### src/rtl/regfile_dump_pkg.sv
// Shared definitions for the per-core register file dump reader.
//   NUM_REGS : highest register index dumped (registers 1..NUM_REGS)
//   DATA_W   : register / stream word width
//   ADDR_W   : register file address width
//   HDR_TAG  : tag placed in header word bits [31:24]
//   state_e  : dump FSM state encoding (also exported on the debug port)
//   build_hdr: forms the header word from the core identifier
package regfile_dump_pkg;

    localparam int          NUM_REGS = 20;
    localparam int          DATA_W   = 32;
    localparam int          ADDR_W   = 5;
    localparam logic [7:0]  HDR_TAG  = 8'hA5;

    typedef enum logic [2:0] {
        IDLE = 3'd0,
        HDR  = 3'd1,
        LOAD = 3'd2,
        SEND = 3'd3,
        FIN  = 3'd4
    } state_e;

    // Header layout: {tag, 21 zero bits, 3-bit core id}
    function automatic logic [DATA_W-1:0] build_hdr(input logic [2:0] core_id);
        return {HDR_TAG, 21'b0, core_id};
    endfunction

endpackage

### src/rtl/regfile_dump.sv
// Per-core debug reader: on start, streams a header word tagged with coreID,
// then registers 1..NUM_REGS in ascending order over a valid/ready stream.
// Each register is read through the register file's spare read port during
// its own LOAD cycle, so the dump is not an atomic snapshot.
//
// Ports:
//   clk, rst            clock, synchronous active-high reset
//   start               one-cycle dump request, only honoured in IDLE
//   coreID              core identifier placed in the header word
//   rf_addr / rf_data   register file read port (combinational read data)
//   out_data/out_valid/out_ready/out_last   output word stream
//   busy                high from the cycle after start until done
//   done                one-cycle pulse after the last word is accepted
//   dbg_state           current FSM state, for observation only
//
// Stream handshake: a word transfers on a rising edge where out_valid and
// out_ready are both high. Once out_valid is raised, out_data and out_last
// stay stable until that transfer; out_valid never drops without a transfer
// (except on reset).
module regfile_dump
    import regfile_dump_pkg::*;
(
    input  logic              clk,
    input  logic              rst,
    input  logic              start,
    input  logic [2:0]        coreID,
    output logic [ADDR_W-1:0] rf_addr,
    input  logic [DATA_W-1:0] rf_data,
    output logic [DATA_W-1:0] out_data,
    output logic              out_valid,
    input  logic              out_ready,
    output logic              out_last,
    output logic              busy,
    output logic              done,
    output state_e            dbg_state
);

    localparam logic [ADDR_W-1:0] LAST_IDX  = ADDR_W'(NUM_REGS);
    localparam logic [ADDR_W-1:0] FIRST_IDX = ADDR_W'(1);

    state_e            state_q, state_d;
    logic [ADDR_W-1:0] idx_q, idx_d;
    logic [DATA_W-1:0] out_data_q, out_data_d;
    logic              out_valid_q, out_valid_d;
    logic              out_last_q, out_last_d;
    logic              busy_q, busy_d;
    logic              done_q, done_d;
    logic              hs;

    assign hs = out_valid_q && out_ready;

    always_comb begin
        state_d     = state_q;
        idx_d       = idx_q;
        out_data_d  = out_data_q;
        out_valid_d = out_valid_q;
        out_last_d  = out_last_q;
        busy_d      = busy_q;
        done_d      = 1'b0;
        rf_addr     = '0;

        case (state_q)
            IDLE: begin
                if (start) begin
                    out_data_d  = build_hdr(coreID);
                    out_valid_d = 1'b1;
                    busy_d      = 1'b1;
                    idx_d       = FIRST_IDX;
                    state_d     = HDR;
                end
            end
            HDR: begin
                if (hs) begin
                    out_valid_d = 1'b0;
                    state_d     = LOAD;
                end
            end
            LOAD: begin
                // Read data is sampled at the end of this cycle, so any
                // register write landing before this edge is captured.
                rf_addr     = idx_q;
                out_data_d  = rf_data;
                out_valid_d = 1'b1;
                out_last_d  = (idx_q == LAST_IDX);
                state_d     = SEND;
            end
            SEND: begin
                if (hs) begin
                    out_valid_d = 1'b0;
                    out_last_d  = 1'b0;
                    if (idx_q == LAST_IDX) begin
                        // done is registered, so raising it on entry makes
                        // it high exactly for the FIN cycle.
                        done_d  = 1'b1;
                        state_d = FIN;
                    end else begin
                        idx_d   = idx_q + FIRST_IDX;
                        state_d = LOAD;
                    end
                end
            end
            FIN: begin
                busy_d  = 1'b0;
                state_d = IDLE;
            end
            default: begin
                state_d = IDLE;
            end
        endcase
    end

    always_ff @(posedge clk) begin
        if (rst) begin
            state_q     <= IDLE;
            idx_q       <= FIRST_IDX;
            out_data_q  <= '0;
            out_valid_q <= 1'b0;
            out_last_q  <= 1'b0;
            busy_q      <= 1'b0;
            done_q      <= 1'b0;
        end else begin
            state_q     <= state_d;
            idx_q       <= idx_d;
            out_data_q  <= out_data_d;
            out_valid_q <= out_valid_d;
            out_last_q  <= out_last_d;
            busy_q      <= busy_d;
            done_q      <= done_d;
        end
    end

    assign out_data  = out_data_q;
    assign out_valid = out_valid_q;
    assign out_last  = out_last_q;
    assign busy      = busy_q;
    assign done      = done_q;
    assign dbg_state = state_q;

endmodule
### config.mk
export PLATFORM = ihp-sg13g2
export DESIGN_NAME = regfile_dump
export DESIGN_NICKNAME = d
export VERILOG_FILES = /design/src/rtl/regfile_dump_pkg.sv /design/src/rtl/regfile_dump.sv
export SDC_FILE = /design/constraint.sdc
export NUM_CORES = 1
export LEC_CHECK = 0
export BUFFER_PORTS_ARGS = -buffer_cell sg13g2_buf_2
export CAP_MARGIN = 20
export CORE_MARGIN = 20
export CORE_UTILIZATION = 42
export DETAILED_ROUTE_END_ITERATION = 12
export HOLD_SLACK_MARGIN = 0.08
export PLACE_DENSITY = 0.78
export SETUP_SLACK_MARGIN = 0.4
export SYNTH_ARGS = -nofsm -noshare
export SYNTH_HDL_FRONTEND = slang
export SYNTH_SLANG_ARGS = --single-unit
export TNS_END_PERCENT = 50
### constraint.sdc
create_clock -name clk -period 1.6 [get_ports clk]
set_clock_uncertainty 0.1 [all_clocks]
set_input_delay 0.24 -clock clk [delete_from_list [all_inputs] [get_ports clk]]
set_output_delay 0.24 -clock clk [all_outputs]
set_load 0.01 [all_outputs]
==> results.py, run 1 <==
metrics = {
    "outcome": {
        "status": "finished clean",
    },
    "synthesis": {
        "syn-mean-instance-area_sq_um": 18.4,
        "ys_seq_area_share_pct": 60.0,
        "synth_area_sq_um": 3590,
        "synth-main-ff-cell": "dfrbpq_1",
        "ys_ff_latch": 44,
        "netlist_instances": 195,
        "ys_warn_count": 1,
        "synth.distinct_cells": 32,
    },
    "timing": {
        "max_freq_mhz": 773,
        "min_period_ps": 1290,
        "min_period_over_period_pct": 80.9,
        "rsz0062_at_grt": "true",
        "tightest_slew_ps": 183,
        "drv_slew": 0,
        "hold_viol": 0,
        "finalSetupViolCount": 0,
        "drv_fanout": 0,
        "tns_ps": 0,
        "slew_headroom_pct": 92.7,
    },
    "clock_tree": {
        "cts-buffers-inserted": 9,
        "cts.root.buffer_cell": "buf_4",
        "clk_latency_ps": 220,
        "cts_tree": "done",
        "clk_pin_slew_ps": 40,
        "htree_levels": 3,
        "cts.path.max_buffers": 2,
        "cts.sinks": 44,
    },
    "global_route": {
        "grt_max_degree": 9,
        "grt-ovfl-total": 0,
        "grt_pass1_wl_um": 12400,
        "grt_pass1_vias": 1897,
        "track_usage_pct": 6.49,
        "antenna_found_initial": 0,
    },
    "die": {
        "n_tap_cell": 0,
        "initial_utilization_pct": 44.8,
        "num_rows": 23,
        "dieArea_sq_um": 17600,
        "core_region_area_sq_um": 8010,
        "die_w_um": 132,
        "pin_count": 83,
        "fp.dieH_um": 132,
    },
    "detailed_routing": {
        "wl_um": 8220,
        "wl_metal3_um": 3290,
        "first_pass_iters": 4,
        "metal4_wirelength_um": 149,
        "antenna_left": 0,
        "post_drt_wl_per_cell_um": 23.4,
        "viasPerCell": 5.18,
        "wirelength_metal2_um": 4790,
        "first_iter_violations": 141,
        "vias": 1825,
        "drc_errors": 0,
    },
    "setup_path": {
        "crit_arrival_ps": 950,
        "critPathKind": "flop to output pin",
        "path_max_fanout": 3,
        "startpoint_type": "flop",
        "worst_setup_path_end_kind": "output pin",
        "critPathRequiredTime_ps": 1260,
    },
    "cells_and_area": {
        "nNetsFinal": 389,
        "final_cell_mix": "buf_2, tiehi, dfrbpq_1",
        "final_common_cell": "buf_2",
        "antenna_cells": 0,
        "area_delta_synth_final_pct": 39.5,
        "drive_gt1_share_pct": 32.1,
    },
    "job": {
        "cap_violations": 0,
    },
    "pwr": {
        "power.total_w": 0.00215,
        "powerDensity_nw_per_um2": 429,
        "vdd.ir_drop.worst_mv": 2.16,
        "p_leak_nw": 214,
    },
    "min_path": {
        "hp-class": "input pin to flop",
    },
    "placement": {
        "dp.final_hpwl_um": 6510,
        "globalplace.congestion": 0.533,
        "numPortBuffers": 82,
    },
}
synth_stat cells (4+ instances only):
cell type,count,share of area [%]
dfrbpq_1,44,60
o21ai_1,9,2.3
and2_1,5,1.3
nor2_1,38,7.7
a22oi_1,25,7.6
buf_1,5,1.0
a21oi_1,5,1.3
nand2_1,6,1.2
inv_1,13,2.0
mux2_1,4,2.0
buf_4,4,1.6
a221oi_1,5,2.0
worst max-delay path, cell delays in order, from the launching register on:
cell      delay [ps]
dfrbpq_2         190
nor2b_2          100
nor2b_2          150
buf_2            110
and2_1            90
buf_2             80
layer usage:
metal | vias up | GRT usage [%] | part of all wire, %
Metal5 | - | 0 | 0
Metal4 | 0 | 0 | 1.8
Metal3 | 30 | 9.56 | 40
Metal2 | 817 | 17.4 | 58
Metal1 | 978 | - | -
cell type report:
type	instances	area, sq um
inverters	13	70.8
clock buffers	9	131
clock inverters	4	21.8
multi-input cells	124	1210
fillers	432	3000
tie cells	44	319
repair buffers	114	1100
flip-flops and latches	44	2160
state kept, by name (all words and copies together) (netlist names):
signal     cells
out_data      32
idx_q          5
dbg_state      3
busy           1
done           1
out_last       1
out_valid      1
kinds of logic (layout without fill, tap and decap cells):
group / after synthesis / count (layout) / share of synthesized area (%)
simple gates: 74 / 74 / 17.7
compound gates: 46 / 46 / 13.9
flops: 44 / 44 / 60.0
buf+inv: 26 / 140 / 6.16
mux: 4 / 4 / 2.02
other cells: 1 / 44 / 0.202
report_power, final:
group / internal [W] / switching (W)
clock: 0.000214 / 0.000238
sequential: 0.00152 / 0.00000995
combinational: 0.0000810 / 0.0000898
path summary, 6_finish.rpt:
path                              from                        end  slack, ps  depth (start not counted)
min reg2reg          busy$_SDFFE_PP0P_          busy$_SDFFE_PP0P_        200                          2
max reg2reg  dbg_state[1]$_SDFFE_PP0P_   out_data[0]$_SDFFE_PP0P_        370                          8
min                        rf_data[24]  out_data[24]$_SDFFE_PP0P_        100                          3
max          dbg_state[1]$_SDFFE_PP0P_                 rf_addr[0]        310                          5
repair_timing:
action                                  4_1_cts  5_1_grt
resized for setup                             7       13
endpoints found under the setup margin       35       31
pin swaps                                     1        3
hold endpoints to repair                      0        1
setup buffers                                 4        7
hold buffers                                  0        1
stage by stage:
step / instances / instance area (sq um) / setup slack, ps / hold WS (ps) / util [%]
after floorplan: 238 / 3900 / 406 / 172 / -
after global placement: 327 / 4650 / 332 / 170 / 58.0
after detailed placement: 327 / 4650 / 247 / 185 / 58.0
after CTS: 344 / 4850 / 308 / 86.8 / 60.5
after global routing: 352 / 5010 / 249 / 90.5 / 62.5
final: 352 / 5010 / 306 / 99.6 / 62.5
(Power assumes the default switching activity.)
==> inputs of run 2 (changes only) <==
--- a/config.mk
+++ b/config.mk
@@ -11,7 +11,7 @@
 export CORE_UTILIZATION = 42
 export DETAILED_ROUTE_END_ITERATION = 12
 export HOLD_SLACK_MARGIN = 0.08
-export PLACE_DENSITY = 0.78
+export PLACE_DENSITY = 0.81
 export SETUP_SLACK_MARGIN = 0.4
 export SYNTH_ARGS = -nofsm -noshare
 export SYNTH_HDL_FRONTEND = slang
==> constraint.sdc (replaced) <==
create_clock -name clk -period 1.1 [get_ports clk]
set_clock_uncertainty 0.1 [all_clocks]
set_input_delay 0.165 -clock clk [delete_from_list [all_inputs] [get_ports clk]]
set_output_delay 0.165 -clock clk [all_outputs]
set_load 0.01 [all_outputs]
==> run 2 against run 1 <==
Compared with the run above: the flow now finishes with violations (negative setup slack); first-iteration DRC count shrank 13%; combinational power grew 110%; global-route usage grew 0.45 points; sequential power grew 46%; wire length grew 13%; core utilization grew 10 points; largest cell class unchanged.
==> results.py, run 2 (synthesis gave the netlist of run 1 again) <==
metrics = {
    "outcome": {
        "status": "complete, but fails checks",
        "violations": "negative setup slack",
    },
    "die": {
        "die_w_um": 132,
        "n_tap_cell": 0,
        "fp.dieH_um": 132,
        "core_region_area_sq_um": 8010,
        "dieArea_sq_um": 17600,
        "pin_count": 83,
        "num_rows": 23,
        "initial_utilization_pct": 44.8,
    },
    "detailed_routing": {
        "antenna_left": 0,
        "metal4_wirelength_um": 374,
        "first_iter_violations": 123,
        "drc_errors": 0,
        "wl_um": 9260,
        "wl_metal3_um": 3580,
        "viasPerCell": 5.10,
        "vias": 1988,
        "wirelength_metal2_um": 5300,
        "post_drt_wl_per_cell_um": 23.7,
        "first_pass_iters": 4,
    },
    "min_path": {
        "whs_path_depth": 3,
        "hp-class": "input pin to flop",
        "holdPathEnd": "out_data[24]$_SDFFE_PP0P_",
        "min_from": "rf_data[24]",
    },
    "setup_path": {
        "reg2reg_depth": 9,
        "slowest_delay_ps": 190,
        "critPathKind": "flop to flop",
        "worst_setup_path_end_kind": "flop",
        "crit_arrival_ps": 1200,
        "rrSetupSlack_ps": -100,
        "path_max_fanout": 8,
        "r2r_start": "dbg_state[1]$_SDFFE_PP0P_",
        "r2r-end": "out_data[4]$_SDFFE_PP0P_",
        "crit_chain": "nor2b_2 > nor2b_2 > buf_1 > buf_2 > buf_8 > buf_8 > buf_16 > a22oi_1 > nor2_1",
        "critPathRequiredTime_ps": 1100,
        "cp_slowest_cell": "dfrbpq_2",
        "startpoint_type": "flop",
    },
    "global_route": {
        "track_usage_pct": 6.94,
        "grt_pass1_wl_um": 13300,
        "grt_max_degree": 9,
        "grt-ovfl-total": 0,
        "antenna_found_initial": 0,
        "grt_pass1_vias": 2000,
    },
    "cells_and_area": {
        "drive_gt1_share_pct": 39.0,
        "final_cell_mix": "buf_2, tiehi, nor2_1",
        "fin_cells": 390,
        "antenna_cells": 0,
        "fillers": 345,
        "final_common_cell": "buf_2",
        "area_delta_synth_final_pct": 62.3,
        "largest_reg_flops": 32,
        "nNetsFinal": 425,
    },
    "timing": {
        "max_freq_mhz": 835,
        "hold_viol": 0,
        "min_period_ps": 1200,
        "fin_ws_ps": -97.8,
        "min_period_over_period_pct": 109,
        "tns_ps": -1110,
        "rsz0062_at_grt": "true",
        "finalSetupViolCount": 25,
        "drv_slew": 0,
        "hold_slack_ps": 15.5,
        "drv_fanout": 0,
        "slew_headroom_pct": 93.6,
        "tightest_slew_ps": 161,
    },
    "clock_tree": {
        "clk_pin_slew_ps": 50,
        "cts_tree": "done",
        "htree_levels": 3,
        "cts.path.max_buffers": 2,
        "cts.root.buffer_cell": "buf_4",
        "clk_latency_ps": 230,
        "cts-buffers-inserted": 9,
        "cts.sinks": 44,
    },
    "pwr": {
        "clockPowerShare_pct": 21.4,
        "p_leak_nw": 190,
        "seqPwrFrac_pct": 67.8,
        "pwr-share-comb_pct": 10.8,
        "vdd.ir_drop.worst_mv": 9.48,
        "power.internal_w": 0.00275,
        "powerDensity_nw_per_um2": 563,
        "switchingPower_w": 0.000538,
        "swShare_pct": 16.4,
    },
    "placement": {
        "numPortBuffers": 82,
        "place_inst": 337,
        "dp.final_hpwl_um": 6440,
        "globalplace.congestion": 0.541,
    },
    "job": {
        "cap_violations": 0,
    },
}
run 2: cell types whose count changed in the layout (fill, tap and decap cells not counted), moves of 3 or more:
cell	previous run	this run
nor2_1	38	34
buf_8	3	21
dfrbpq_2	2	21
buf_2	86	83
dfrbpq_1	42	23
nor2_2	1	5
buf_1	20	24
dlygate4sd3_1	1	22
run 2: what timing repair did:
item | CTS | global route
hold buffers | 20 | 2
endpoints found under the hold margin | 31 | 10
endpoints found under the setup margin | 88 | 88
setup buffers | 8 | 8
gates resized for setup | 30 | 31
pin swaps | 7 | 14
run 2: worst max-delay path by stage:
| stage | startpoint | to | slack (ps) | cells past startpoint |
|---|---|---|---|---|
| after global placement | dbg_state[1]$_SDFFE_PP0P_ | out_data[16]$_SDFFE_PP0P_ | 20 | 6 |
| after CTS | dbg_state[1]$_SDFFE_PP0P_ | rf_addr[2] | -100 | 5 |
| after detailed placement | dbg_state[1]$_SDFFE_PP0P_ | out_data[30]$_SDFFE_PP0P_ | -30 | 6 |
| after floorplan | dbg_state[1]$_SDFFE_PP0P_ | out_data[2]$_SDFFE_PP0P_ | 20 | 6 |
| final | dbg_state[1]$_SDFFE_PP0P_ | out_data[4]$_SDFFE_PP0P_ | -100 | 9 |
| after global routing | dbg_state[1]$_SDFFE_PP0P_ | out_data[4]$_SDFFE_PP0P_ | -170 | 9 |
run 2: stage by stage:
stage / area, sq um / setup slack [ps] / util, % / power (W)
after floorplan: 3910 / 18.7 / - / 0.00236
after global placement: 4800 / 24.4 / 59.9 / 0.00248
after detailed placement: 4800 / -29.5 / 59.9 / 0.00249
after CTS: 5570 / -95.8 / 69.5 / 0.00326
after global routing: 5830 / -168 / 72.8 / 0.00340
final: 5830 / -97.8 / 72.8 / 0.00328
run 2: cell type report:
cell class | instances | area, sq um | area share [%]
Sequential cell | 44 | 2190 | 37.6
Timing Repair Buffer | 150 | 1830 | 31.3
Multi-Input combinational cell | 124 | 1250 | 21.5
Tie cell | 44 | 319 | 5.48
Clock buffer | 11 | 145 | 2.49
Inverter | 13 | 70.8 | 1.21
Clock inverter | 4 | 21.8 | 0.373
run 2: critical path: cells and delay by family, from the launching register on:
| family | cells | cell delay, ps |
|---|---|---|
| buf+inv | 5 | 370 |
| compound gates | 1 | 80 |
| simple gates | 3 | 320 |
| flops | 1 | 190 |
run 2: power groups by stage:
| stage | sequential (W) | clock (W) | combinational, W |
|---|---|---|---|
| finish | 0.00223 | 0.000702 | 0.000355 |
| global route | 0.00223 | 0.000787 | 0.000385 |
| CTS | 0.00222 | 0.000729 | 0.000313 |
| detailed placement | 0.00225 | 0 | 0.000241 |
| global placement | 0.00225 | 0 | 0.000237 |
| floorplan | 0.00226 | 0 | 0.000106 |
run 2: metal layers:
| layer | part of all wire, % | track usage, % |
|---|---|---|
| Metal4 | 4.0 | 0 |
| Metal5 | 0 | 0 |
| Metal2 | 57 | 19.6 |
| Metal3 | 39 | 9.46 |
==> inputs of run 3 (changes only) <==
--- a/config.mk
+++ b/config.mk
@@ -7,11 +7,12 @@
 export LEC_CHECK = 0
 export BUFFER_PORTS_ARGS = -buffer_cell sg13g2_buf_2
 export CAP_MARGIN = 20
+export CORE_ASPECT_RATIO = 0.9
 export CORE_MARGIN = 20
-export CORE_UTILIZATION = 42
+export CORE_UTILIZATION = 45
 export DETAILED_ROUTE_END_ITERATION = 12
 export HOLD_SLACK_MARGIN = 0.08
-export PLACE_DENSITY = 0.81
+export PLACE_DENSITY = 0.86
 export SETUP_SLACK_MARGIN = 0.4
 export SYNTH_ARGS = -nofsm -noshare
 export SYNTH_HDL_FRONTEND = slang
==> run 3 against run 2 <==
Compared with the run above: the run still ends with negative setup slack unresolved; hold slack improved by 7.2 ps; wire length increased by 7.7%; critical path depth unchanged; fmax decreased by 3.5%; via count increased by 4.6%; die area decreased by 4.6%; first-iteration DRC count increased by 33%; worst setup slack got worse by 43 ps; non-clock buffer count decreased by 5; clock power increased by 2%; design area decreased by 2.6%; core utilization increased by 3.7 points; critical endpoint is now out_data[17]$_SDFFE_PP0P_.
==> results.py, run 3 (synthesis gave the netlist of run 1 again) <==
metrics = {
    "cells_and_area": {
        "fillers": 299,
        "drive_gt1_share_pct": 39.6,
        "fin_util_pct": 76.4,
        "nNetsFinal": 420,
        "final_common_cell": "buf_2",
        "largest_reg_flops": 32,
        "final_cell_area_sq_um": 5680,
        "antenna_cells": 0,
        "area_delta_synth_final_pct": 58.0,
        "final_cell_mix": "buf_2, tiehi, nor2_1",
    },
    "global_route": {
        "grt_max_degree": 9,
        "grt-ovfl-total": 0,
        "antenna_found_initial": 0,
        "track_usage_pct": 7.64,
        "grt_pass1_wl_um": 13800,
        "grt_pass1_vias": 2032,
    },
    "pwr": {
        "powerDensity_nw_per_um2": 580,
        "vdd.ir_drop.worst_mv": 7.84,
        "p_leak_nw": 162,
    },
    "detailed_routing": {
        "viasPerCell": 5.39,
        "antenna_left": 0,
        "metal4_wirelength_um": 530,
        "vias": 2080,
        "first_iter_violations": 163,
        "first_pass_iters": 4,
        "wirelength_metal2_um": 5800,
        "post_drt_wl_per_cell_um": 25.8,
        "drc_errors": 0,
        "wl_um": 9970,
        "wl_metal3_um": 3640,
    },
    "clock_tree": {
        "clk_pin_slew_ps": 60,
        "htree_levels": 3,
        "cts_tree": "done",
        "cts.root.buffer_cell": "buf_4",
        "cts.sinks": 44,
        "cts.path.max_buffers": 2,
        "cts-buffers-inserted": 9,
        "clk_latency_ps": 220,
    },
    "setup_path": {
        "rrSetupSlack_ps": -140,
        "worst_setup_path_end_kind": "flop",
        "r2r-end": "out_data[17]$_SDFFE_PP0P_",
        "critPathKind": "flop to flop",
        "r2r_start": "dbg_state[1]$_SDFFE_PP0P_",
        "startpoint_type": "flop",
        "crit_arrival_ps": 1240,
        "critPathRequiredTime_ps": 1100,
        "reg2reg_depth": 9,
        "path_max_fanout": 6,
    },
    "timing": {
        "drv_slew": 0,
        "hold_viol": 0,
        "rsz0062_at_grt": "true",
        "finalSetupViolCount": 42,
        "min_period_over_period_pct": 113,
        "fin_ws_ps": -141,
        "min_period_ps": 1240,
        "slew_headroom_pct": 92.4,
        "drv_fanout": 0,
        "tightest_slew_ps": 191,
        "max_freq_mhz": 806,
    },
    "outcome": {
        "violations": "negative setup slack",
        "status": "complete, but fails checks",
    },
    "die": {
        "n_tap_cell": 0,
        "num_rows": 21,
        "die_w_um": 134,
        "dieArea_sq_um": 16700,
        "core_region_area_sq_um": 7430,
        "pin_count": 83,
        "fp.dieH_um": 125,
        "initial_utilization_pct": 48.4,
    },
    "placement": {
        "place_area_sq_um": 4820,
        "globalplace.congestion": 0.529,
        "numPortBuffers": 82,
        "dp.final_hpwl_um": 6920,
    },
    "min_path": {
        "holdPathEnd": "out_data[29]$_SDFFE_PP0P_",
        "whs_path_depth": 3,
        "min_from": "rf_data[29]",
        "hp-class": "input pin to flop",
    },
    "job": {
        "cap_violations": 0,
    },
}
-- run 3: cell types whose count changed in the layout (fill, tap and decap cells not counted), sizes merged --
cell         previous run  this run
dlygate4sd3            22        10
buf                   139       147
-- run 3: worst max path at each step --
stage,slack [ps],startpoint,endpoint
global route,-190,dbg_state[1]$_SDFFE_PP0P_,rf_addr[4]
CTS,-110,dbg_state[1]$_SDFFE_PP0P_,rf_addr[4]
global placement,30,dbg_state[0]$_SDFFE_PP0P_,idx_q[2]$_SDFFE_PP0P_
finish,-140,dbg_state[1]$_SDFFE_PP0P_,out_data[17]$_SDFFE_PP0P_
detailed placement,-10,dbg_state[1]$_SDFFE_PP0P_,idx_q[2]$_SDFFE_PP0P_
floorplan,20,dbg_state[1]$_SDFFE_PP0P_,out_data[2]$_SDFFE_PP0P_
-- run 3: area by class of cell --
cell class / instances / area (sq um) / area share [%]
inverters: 13 / 70.8 / 1.25
clock inverters: 4 / 21.8 / 0.384
repair buffers: 145 / 1690 / 29.8
flip-flops and latches: 44 / 2180 / 38.5
clock buffers: 12 / 152 / 2.68
tie cells: 44 / 319 / 5.62
multi-input cells: 124 / 1230 / 21.7
-- run 3: where the power goes --
part	internal, W	switching (W)
combinational	0.000194	0.000153
sequential	0.00221	0.0000203
clock	0.000342	0.000370
total	0.00275	0.000544
-- run 3: through the flow --
step                      TNS [ps]  hold WS [ps]  power, W  cells  setup WS (ps)
after global routing         -5950          20.6   0.00339    386           -195
after global placement           0           171   0.00248    337           28.4
final                        -3450          22.7   0.00329    386           -141
after detailed placement     -22.9           193   0.00249    337          -9.60
after CTS                    -1470          9.11   0.00323    377           -112
after floorplan                  0           172   0.00236    238           18.7
-- run 3: routing by layer --
layer	track usage, %	share of wire [%]
Metal2	21.7	58
Metal4	0	5.3
Metal3	10.3	37
Metal5	0	0.020
-- run 3: worst max-delay path, stage by stage (launching register included) --
cell and delay (ps):
dfrbpq_2 190, nor2b_2 110, nor2b_2 160, buf_8 110, buf_1 80, buf_8 80, buf_8 60, buf_8 70
a22oi_1 70, nor2_1 90
-- run 3: what timing repair did --
| item | 4_1_cts | 5_1_grt |
|---|---|---|
| endpoints found under the hold margin | 30 | 21 |
| resized for setup | 29 | 27 |
| setup buffers | 15 | 8 |
| setup endpoints to repair | 88 | 88 |
| pin swaps | 12 | 25 |
| hold buffers | 9 | 1 |
